$ cat config.mk
export PLATFORM = asap7
export DESIGN_NAME = jtag_reg_master
export DESIGN_NICKNAME = d
export VERILOG_FILES = /design/src/rtl/jtag_reg_master.sv
export SDC_FILE = /design/constraint.sdc
export NUM_CORES = 1
export LEC_CHECK = 0
export ABC_AREA = 1
export BUFFER_PORTS_ARGS = -buffer_cell BUFx2_ASAP7_75t_R
export CORE_MARGIN = 1.5
export CORE_UTILIZATION = 60
export CORNER = TC
export CTS_BUF_LIST = BUFx4_ASAP7_75t_R BUFx8_ASAP7_75t_R
export DETAILED_ROUTE_END_ITERATION = 10
export GPL_TIMING_DRIVEN = 0
export PLACE_DENSITY = 0.83
export SYNTH_ARGS = -nofsm -noshare
export SYNTH_HDL_FRONTEND = slang
export SYNTH_SLANG_ARGS = --single-unit
$ cat constraint.sdc
# times in ps, capacitances in fF
create_clock -name clk_sys -period 380 [get_ports clk_sys]
set_input_delay 0 -clock clk_sys [delete_from_list [all_inputs] [get_ports clk_sys]]
set_output_delay 0 -clock clk_sys [all_outputs]
set_load 5 [all_outputs]
$ cat src/rtl/jtag_reg_master.sv
// Command-level initiator for the 2-bit-IR virtual-JTAG register bridge.
// Drives a divided, gated tck plus tdi/ir/state flags and samples tdo.
module jtag_reg_master #(
  parameter int TCK_DIV = 2,
  parameter int GAP_TCK = 4,
  parameter int DRW     = 40
) (
  input  logic        clk_sys,
  input  logic        rst_sys_n,
  input  logic        cmd_valid,
  output logic        cmd_ready,
  input  logic        cmd_write,
  input  logic [7:0]  cmd_addr,
  input  logic [31:0] cmd_wdata,
  output logic        rsp_valid,
  output logic [31:0] rsp_rdata,
  output logic        rsp_err,
  output logic        tck,
  output logic        tdi,
  input  logic        tdo,
  output logic [1:0]  ir_in,
  output logic        vs_cdr,
  output logic        vs_sdr,
  output logic        vs_udr
);

  localparam logic [2:0] S_IDLE  = 3'd0;
  localparam logic [2:0] S_CDR   = 3'd1;
  localparam logic [2:0] S_SHIFT = 3'd2;
  localparam logic [2:0] S_UDR   = 3'd3;
  localparam logic [2:0] S_GAP   = 3'd4;
  localparam logic [2:0] S_RESP  = 3'd5;

  localparam int DIVW   = (TCK_DIV > 1) ? $clog2(2 * TCK_DIV) : 1;
  localparam int CNTMAX = (GAP_TCK > DRW) ? GAP_TCK : DRW;
  localparam int CNTW   = $clog2(CNTMAX);

  localparam logic [DIVW-1:0] DIV_RISE   = DIVW'(TCK_DIV - 1);
  localparam logic [DIVW-1:0] DIV_END    = DIVW'(2 * TCK_DIV - 1);
  localparam logic [CNTW-1:0] SHIFT_LAST = CNTW'(DRW - 1);
  localparam logic [CNTW-1:0] GAP_LAST   = CNTW'(GAP_TCK - 1);

  logic [2:0]      state_q, state_d;
  logic [DIVW-1:0] div_q, div_d;
  logic [CNTW-1:0] cnt_q, cnt_d;
  logic            write_q, write_d;
  logic            phase2_q, phase2_d;
  logic [7:0]      addr_q, addr_d;
  logic [DRW-1:0]  sr_q, sr_d;
  logic [DRW-1:0]  cap_q, cap_d;
  logic            tck_q, tck_d;
  logic            tdi_q, tdi_d;
  logic [1:0]      ir_q, ir_d;
  logic            cdr_q, cdr_d;
  logic            sdr_q, sdr_d;
  logic            udr_q, udr_d;
  logic            rvalid_q, rvalid_d;
  logic [31:0]     rdata_q, rdata_d;
  logic            err_q, err_d;
  logic            ready_q, ready_d;

  // Every tck cycle starts with tck low; flags/tdi only move at that start edge,
  // and tdo is captured on the edge that raises tck (before the responder shifts).
  always_comb begin
    state_d  = state_q;
    div_d    = div_q;
    cnt_d    = cnt_q;
    write_d  = write_q;
    phase2_d = phase2_q;
    addr_d   = addr_q;
    sr_d     = sr_q;
    cap_d    = cap_q;
    tck_d    = tck_q;
    tdi_d    = tdi_q;
    ir_d     = ir_q;
    cdr_d    = cdr_q;
    sdr_d    = sdr_q;
    udr_d    = udr_q;
    rvalid_d = 1'b0;
    rdata_d  = rdata_q;
    err_d    = err_q;
    ready_d  = 1'b0;
    case (state_q)
      S_IDLE: begin
        ready_d = 1'b1;
        if (cmd_valid && ready_q) begin
          ready_d  = 1'b0;
          state_d  = S_CDR;
          div_d    = '0;
          cnt_d    = '0;
          tck_d    = 1'b0;
          write_d  = cmd_write;
          phase2_d = 1'b0;
          addr_d   = cmd_addr;
          sr_d     = {(cmd_write ? cmd_wdata : 32'h0), cmd_addr};
          ir_d     = cmd_write ? 2'b01 : 2'b10;
          cdr_d    = 1'b1;
        end
      end
      S_RESP: begin
        state_d = S_IDLE;
        ready_d = 1'b1;
      end
      default: begin
        div_d = div_q + 1'b1;
        if (div_q == DIV_RISE) begin
          tck_d = 1'b1;
          if (state_q == S_SHIFT && phase2_q) cap_d = {tdo, cap_q[DRW-1:1]};
        end
        if (div_q == DIV_END) begin
          div_d = '0;
          tck_d = 1'b0;
          case (state_q)
            S_CDR: begin
              state_d = S_SHIFT;
              cnt_d   = '0;
              cdr_d   = 1'b0;
              sdr_d   = 1'b1;
              tdi_d   = sr_q[0];
              sr_d    = sr_q >> 1;
            end
            S_SHIFT: begin
              if (cnt_q == SHIFT_LAST) begin
                state_d = S_UDR;
                sdr_d   = 1'b0;
                udr_d   = 1'b1;
                tdi_d   = 1'b0;
              end else begin
                cnt_d = cnt_q + 1'b1;
                tdi_d = sr_q[0];
                sr_d  = sr_q >> 1;
              end
            end
            S_UDR: begin
              state_d = S_GAP;
              cnt_d   = '0;
              udr_d   = 1'b0;
            end
            S_GAP: begin
              if (cnt_q == GAP_LAST) begin
                cnt_d = '0;
                // A read needs a second pass: the first only latches the address.
                if (!write_q && !phase2_q) begin
                  phase2_d = 1'b1;
                  state_d  = S_CDR;
                  cdr_d    = 1'b1;
                  sr_d     = {32'h0, addr_q};
                end else begin
                  state_d  = S_RESP;
                  ir_d     = 2'b00;
                  rvalid_d = 1'b1;
                  rdata_d  = write_q ? 32'h0 : cap_q[DRW-1:8];
                  err_d    = !write_q && (cap_q[7:0] != addr_q);
                end
              end else begin
                cnt_d = cnt_q + 1'b1;
              end
            end
            default: state_d = S_IDLE;
          endcase
        end
      end
    endcase
  end

  always_ff @(posedge clk_sys or negedge rst_sys_n) begin
    if (!rst_sys_n) begin
      state_q  <= S_IDLE;
      div_q    <= '0;
      cnt_q    <= '0;
      write_q  <= 1'b0;
      phase2_q <= 1'b0;
      addr_q   <= '0;
      sr_q     <= '0;
      cap_q    <= '0;
      tck_q    <= 1'b0;
      tdi_q    <= 1'b0;
      ir_q     <= 2'b00;
      cdr_q    <= 1'b0;
      sdr_q    <= 1'b0;
      udr_q    <= 1'b0;
      rvalid_q <= 1'b0;
      rdata_q  <= '0;
      err_q    <= 1'b0;
      ready_q  <= 1'b0;
    end else begin
      state_q  <= state_d;
      div_q    <= div_d;
      cnt_q    <= cnt_d;
      write_q  <= write_d;
      phase2_q <= phase2_d;
      addr_q   <= addr_d;
      sr_q     <= sr_d;
      cap_q    <= cap_d;
      tck_q    <= tck_d;
      tdi_q    <= tdi_d;
      ir_q     <= ir_d;
      cdr_q    <= cdr_d;
      sdr_q    <= sdr_d;
      udr_q    <= udr_d;
      rvalid_q <= rvalid_d;
      rdata_q  <= rdata_d;
      err_q    <= err_d;
      ready_q  <= ready_d;
    end
  end

  assign cmd_ready = ready_q;
  assign rsp_valid = rvalid_q;
  assign rsp_rdata = rdata_q;
  assign rsp_err   = err_q;
  assign tck       = tck_q;
  assign tdi       = tdi_q;
  assign ir_in     = ir_q;
  assign vs_cdr    = cdr_q;
  assign vs_sdr    = sdr_q;
  assign vs_udr    = udr_q;

endmodule

==> qor.txt, run 1 <==
Yosys cell types: 33
Synth top area cells: DFFASRHQNx1 44%, OAI22x1 7.6%, OAI21x1 6.8%
Max cap viols: 0
PD cells: 4540 mW/mm^2
Worst path bufs/invs: 3
Max stage delay on crit path: 74 ps
Initial Util: 61.3%
Post-synth top flop: DFFASRHQNx1
Placement Rows: 52
CP Capture Type: register
CTS clk-pin slew, worst paths: 19 ps
Tmin final: 332 ps
Yosys reg bits: 143
Fin. max-slew vios: 0
Remaining global-route overflow: 0
Async set-reset flop share out of synthesis: 100%
Final setup fails: 0
Critical path class: reg -> reg
Ys Warns: 1
Number of remaining DRC errors: 0
Number of global-route vias before repair: 8,092
Leakage: 135 nW
CP Cell Sequence: NOR2x1, INVx1, NAND2x1, INVx1, NOR2x1, BUFx3, AOI21x1, NOR2x2
Pwr Total: 0.000704 W
Die width: 17.3 um
Seq/Total Area, Yosys: 44.0%
Routed WL per cell: 1.75 um
Share of cells above drive strength 1: 33.6%
First-pass GRT wire length: 3.88 mm
Rel. slew slack: 42.6%
Hpwl dp: 1.57 mm
Final Wtd Congestion: 0.538
Via count: 8,323
CTS tree: built
GRT Resource Usage Total: 9.73%
Synth Instances: 822
Maximum vdd drop: 0.00233 V
NumNets Final: 1,260
CTS Buf Count: 17
Total Die Area: 300 sq um
Fmax: 3010 MHz
# IOs: 87
Die height: 17.3 um
Slowest library cell on the worst path: DFFASRHQNx1
Data arrival, critical path: 392 ps
Hold_buf cts: 144
Syn_area_per_cell: 0.150 sq um
Worst path required time: 440 ps
Status: complete, no violations
Clock skew: 5.22 ps
Syn Std Cell Area: 123 sq um
Sink Count: 143
Initial DRC Count: 169
Leading area contributor after synthesis: DFFASRHQNx1
H-tree Lvls: 4
Synth top area share: 44.0%
CTS Root Cell: BUFx4
Via density per instance: 6.25
DR pass1 iterations: 4
Worst-Margin Slew: 184 ps
Setup bufs post-CTS: 0
Clock Path Buffers: 2
Worst min path class: in -> reg
Area Growth Syn to Fin: 25.9%
Critical Path Source Type: register
# diodes: 0
Period utilisation layout: 87.5%
CTS resizes: 0
Crit-path leading delay family: simple AND/OR/NAND/NOR gates
Core area: 201 sq um
ANT nets after route: 0
# port buffers: 86
Max Fanout on Critical Path: 10
RSZ-0062 raised after global routing: no
TNS Setup: 0 ps
Total wire length: 2.33 mm
Worst-skew pair later-pin latency: 79 ps
Fin. Hold Viols: 0
Final-layout fill cell count: 924
Largest net degree at the start of global routing: 61
-- synth_stat cells (2+ instances only) --
cell,number
AND4x1,3
INVx1,186
NOR2x1,28
NAND2x2,6
AO21x1,15
BUFx2,12
NOR3x1,30
OAI22x1,64
AND2x2,13
NAND2x1,66
OAI21x1,72
DFFASRHQNx1,143
BUFx3,16
AOI21x1,53
INVx4,2
AND3x1,3
OA21x2,4
XOR2x2,11
OR3x1,4
NOR2x2,44
NOR3x2,12
INVx2,5
NAND3x2,2
OR4x1,3
BUFx6f,13
BUFx12f,4
NAND3x1,2
-- path summary, 6_finish.rpt --
path | startpoint | end | slack (ps) | cells past startpoint
setup / recovery | div_q[0]$_DFFE_PN0P_ | sr_q[19]$_DFFE_PN0P_ | 48 | 8
hold / removal | cmd_write | sr_q[12]$_DFFE_PN0P_ | 7 | 6
setup reg to reg | div_q[0]$_DFFE_PN0P_ | sr_q[19]$_DFFE_PN0P_ | 48 | 8
hold reg to reg | rsp_rdata[24]$_DFFE_PN0P_ | rsp_rdata[24]$_DFFE_PN0P_ | 57 | 1
max in group asynchronous | rst_sys_n | cap_q[23]$_DFFE_PN0P_ | 315 | 5
min in group asynchronous | rst_sys_n | cnt_q[3]$_DFFE_PN0P_ | 14 | 5
-- per-layer routing --
metal,track usage (%),up-vias,share of wire [%],wire length [um]
M1,-,3205,-,-
M2,21.5,4618,35,820
M3,21.2,432,54,1260
M4,2.11,66,7.9,183
M5,2.49,2,2.7,62
M6,0,0,0,0
M7,0,-,0,0
-- sequential cells by signal, summed over array words and instances (netlist names), 2 cells and up --
signal	cells
cap_q	40
sr_q	40
rsp_rdata	32
addr_q	8
cnt_q	6
state_q	3
div_q	2
ir_in	2
-- kinds of logic (layout without fill, tap and decap cells) --
logic type             Yosys count  after routing  share of synthesized area [%]
AO/OA/AOI/OAI                  209            209                           20.9
XOR/XNOR                        11             11                           1.43
buffers and inverters          240            504                           11.4
flip-flops                     143            143                           44.0
other                            1            143                         0.0355
AND/OR/NAND/NOR                218            218                           22.2
-- cell usage in the layout, fill, tap and decap left out, types with 30 or more instances in the layout --
cell         netlist  final
OAI22x1           64     64
INVx1            186    186
DFFASRHQNx1      143    143
NOR2x2            44     44
BUFx2             12    241
TIEHIx1            1    143
OAI21x1           72     72
NOR3x1            30     30
NAND2x1           66     66
AOI21x1           53     53
-- worst min-delay path: stages --
cell     delay (ps)
BUFx2            15
BUFx2            20
NAND2x1          23
OAI22x1          15
NOR3x1           16
NOR2x2           10
-- metrics by stage --
| step | hold WS (ps) | util [%] | area, sq um | std cells | setup WS, ps |
|---|---|---|---|---|---|
| 2_1_floorplan | -21.2 | - | 129 | 964 | 81.4 |
| 6_report | 6.83 | 77.2 | 155 | 1332 | 47.7 |
| 5_1_grt | 4.06 | 77.2 | 155 | 1332 | 35.9 |
| 3_3_place_gp | 26.5 | 69.0 | 139 | 1154 | 57.0 |
| 4_1_cts | 2.55 | 77.2 | 155 | 1332 | 50.9 |
| 3_5_place_dp | 22.6 | 69.5 | 140 | 1156 | 55.8 |
-- where the power goes --
part	switching, W	leakage (nW)	internal (W)
Combinational	0.0000337	107	0.0000284
Clock	0.000189	6.00	0.000184
Sequential	0.00000279	21.6	0.000266
-- final cells by class --
class                           count  area (sq um)  area share, %
Sequential cell                   143          54.2           35.0
Buffer                             47          5.45           3.52
Timing Repair Buffer              232          17.7           11.4
Clock inverter                     13          1.72           1.11
Tap cell                          104          3.03           1.96
Multi-Input combinational cell    438          54.9           35.4
Inverter                          193          8.60           5.55
Clock buffer                       19          3.25           2.10
Tie cell                          143          6.25           4.03
Note: power is estimated with default switching activity, not from simulation.
==> run 2: changes to the inputs <==
CORE_UTILIZATION = 44   (was 60)
GPL_TIMING_DRIVEN = not set   (was 0)
PLACE_DENSITY = 0.65   (was 0.83)
clock period = 366 ps   (was 380 ps; I/O delays follow)
==> qor.txt, run 2 (synthesis results as in run 1) <==
Most frequent cells in the layout: 231 x BUFx2, 186 x INVx1, 143 x DFFASRHQNx1, 143 x TIEHIx1, 72 x OAI21x1
Maximum vdd drop: 0.00467 V (+100%)
CTS Buf Count: 17 (unchanged)
GRT Resource Usage Total: 7.35% (-2.4 points)
Worst path required time: 426 ps (-14 ps)
Area Growth Syn to Fin: 25.2%
Fin. Hold Viols: 0 (unchanged)
CTS tree: built
# IOs: 87 (unchanged)
DR WL M3: 1.09 mm (-13%)
Clock skew: 6.42 ps (+1.20 ps)
Largest net degree at the start of global routing: 63 (+3.3%)
Remaining global-route overflow: 0 (unchanged)
Worst min path class: in -> reg
Critical path class: reg -> reg
Via count: 8,147 (-2.1%)
NumNets Final: 1,248 (-0.95%)
Final std cells w/o fill: 1,338 (+0.45%)
Worst path bufs/invs: 3 (unchanged)
Routed WL per cell: 1.66 um (-4.9%)
Crit path from: state_q[0]$_DFFE_PN0P_
First-pass GRT wire length: 3.78 mm (-2.5%)
Status: complete, no violations
CP Cell Sequence: BUFx3, NAND3x2, NAND2x1, INVx1, NOR2x1, BUFx10, AOI21x1, NOR2x2
Critical Path Source Type: register
Crit-path leading delay family: buffers and inverters
CTS clk-pin slew, worst paths: 21 ps (+3 ps)
Period utilisation layout: 97.0% (+9.6 points)
ANT nets after route: 0 (unchanged)
Fmax: 2820 MHz (-6.4%)
Max Fanout on Critical Path: 41 (+31)
Initial Util: 44.8% (-16 points)
Clock Path Buffers: 2 (unchanged)
Worst-Margin Slew: 156 ps (-27.3 ps)
Via density per instance: 6.09 (-2.6%)
Rel. slew slack: 51.2% (+8.5 points)
# port buffers: 86 (unchanged)
PD cells: 4810 mW/mm^2 (+6.0%)
Cell count after placement: 1,156 (unchanged)
Die height: 19.7 um (+14%)
Leakage: 129 nW (-4.3%)
Placement Rows: 61 (+17%)
Initial DRC Count: 165 (-2.4%)
Total Die Area: 389 sq um (+30%)
Total wire length: 2.22 mm (-4.5%)
Core area: 275 sq um (+37%)
Final setup fails: 0 (unchanged)
DR pass1 iterations: 2 (-2)
Most common cell after layout, fill and taps aside: BUFx2
Min-delay src: cmd_wdata[27]
TNS Setup: 0 ps (unchanged)
Final Wtd Congestion: 0.554 (+2.9%)
Number of global-route vias before repair: 7,725 (-4.5%)
Data arrival, critical path: 415 ps (+23 ps)
Fin. max-slew vios: 0 (unchanged)
Share of cells above drive strength 1: 32.9% (-0.66 points)
Worst-skew pair later-pin latency: 81 ps (about the same)
CP Capture Type: register
Max stage delay on crit path: 86 ps (+12 ps)
H-tree Lvls: 4 (unchanged)
Hpwl dp: 1.47 mm (-5.9%)
RSZ-0062 raised after global routing: no
CTS Root Cell: BUFx4
Worst r2r src: state_q[0]$_DFFE_PN0P_
# diodes: 0 (unchanged)
Routed length on M2: 919 um (+12%)
Sink Count: 143 (unchanged)
Tmin final: 355 ps (+22.9 ps)
Max cap viols: 0 (unchanged)
Number of remaining DRC errors: 0 (unchanged)
Slowest library cell on the worst path: DFFASRHQNx1
M4 WL post-DR: 157 um (-14%)
Die width: 19.7 um (+14%)
-- run 2: changes by cell type in the layout (fill, tap and decap cells not counted), sizes merged --
cell,previous run,this run
CKINVDC,2,6
BUF,298,284
INV,204,202
-- run 2: worst min-delay path, delay by kind of cell --
family / cells / cell delay (ps)
AO/OA/AOI/OAI: 1 / 8
buffers and inverters: 5 / 71
AND/OR/NAND/NOR: 2 / 24
-- run 2: layout make-up --
| cell class | count | area (sq um) |
|---|---|---|
| Sequential cell | 143 | 54.2 |
| Tap cell | 122 | 3.56 |
| Inverter | 193 | 8.60 |
| Clock inverter | 15 | 2.97 |
| Tie cell | 143 | 6.25 |
| Clock buffer | 17 | 2.90 |
| Timing Repair Buffer | 267 | 20.8 |
| Multi-Input combinational cell | 438 | 54.9 |
| Fill cell | 1423 | 121 |
-- run 2: per-stage QoR --
step / total power (W) / cell area [sq um] / hold WS [ps] / setup WS, ps / util (%)
final: 0.000742 / 154 / 7.80 / 10.8 / 56.1
after global routing: 0.000769 / 154 / 2.07 / 2.50 / 56.1
after CTS: 0.000747 / 154 / 3.71 / 4.03 / 56.0
after detailed placement: 0.000324 / 137 / 26.8 / 30.6 / 49.9
after global placement: 0.000324 / 137 / 26.6 / 33.3 / 49.9
after floorplan: 0.000304 / 129 / -21.2 / 67.4 / -
-- run 2: final timing paths --
kind | end | depth (start not counted) | slack (ps)
max in group asynchronous | rsp_valid$_DFF_PN0_ | 7 | 283
min | sr_q[35]$_DFFE_PN0P_ | 8 | 8
max reg2reg | sr_q[17]$_DFFE_PN0P_ | 8 | 11
min reg2reg | cap_q[35]$_DFFE_PN0P_ | 1 | 56
min in group asynchronous | cap_q[29]$_DFFE_PN0P_ | 6 | 14
max | sr_q[17]$_DFFE_PN0P_ | 8 | 11
-- run 2: report_power, final --
| group | internal (W) | switching, W | total [W] |
|---|---|---|---|
| clock | 0.000182 | 0.000219 | 0.000401 |
| combinational | 0.0000282 | 0.0000344 | 0.0000627 |
| sequential | 0.000276 | 0.00000289 | 0.000279 |
-- run 2: routing by layer --
| metal | up-vias | global-route usage [%] | share of wire, % |
|---|---|---|---|
| M2 | 4552 | 17.6 | 41 |
| M5 | 0 | 1.76 | 2.4 |
| M7 | - | 0 | 0 |
| M4 | 65 | 2.04 | 7.1 |
| M1 | 3181 | - | - |
| M6 | 0 | 0 | 0 |
| M3 | 349 | 14.7 | 49 |
-- run 2: repair_timing --
item	in CTS	in global routing
setup buffers	0	3
endpoints found under the setup margin	0	1
hold endpoints to repair	125	0
hold buffers	147	0
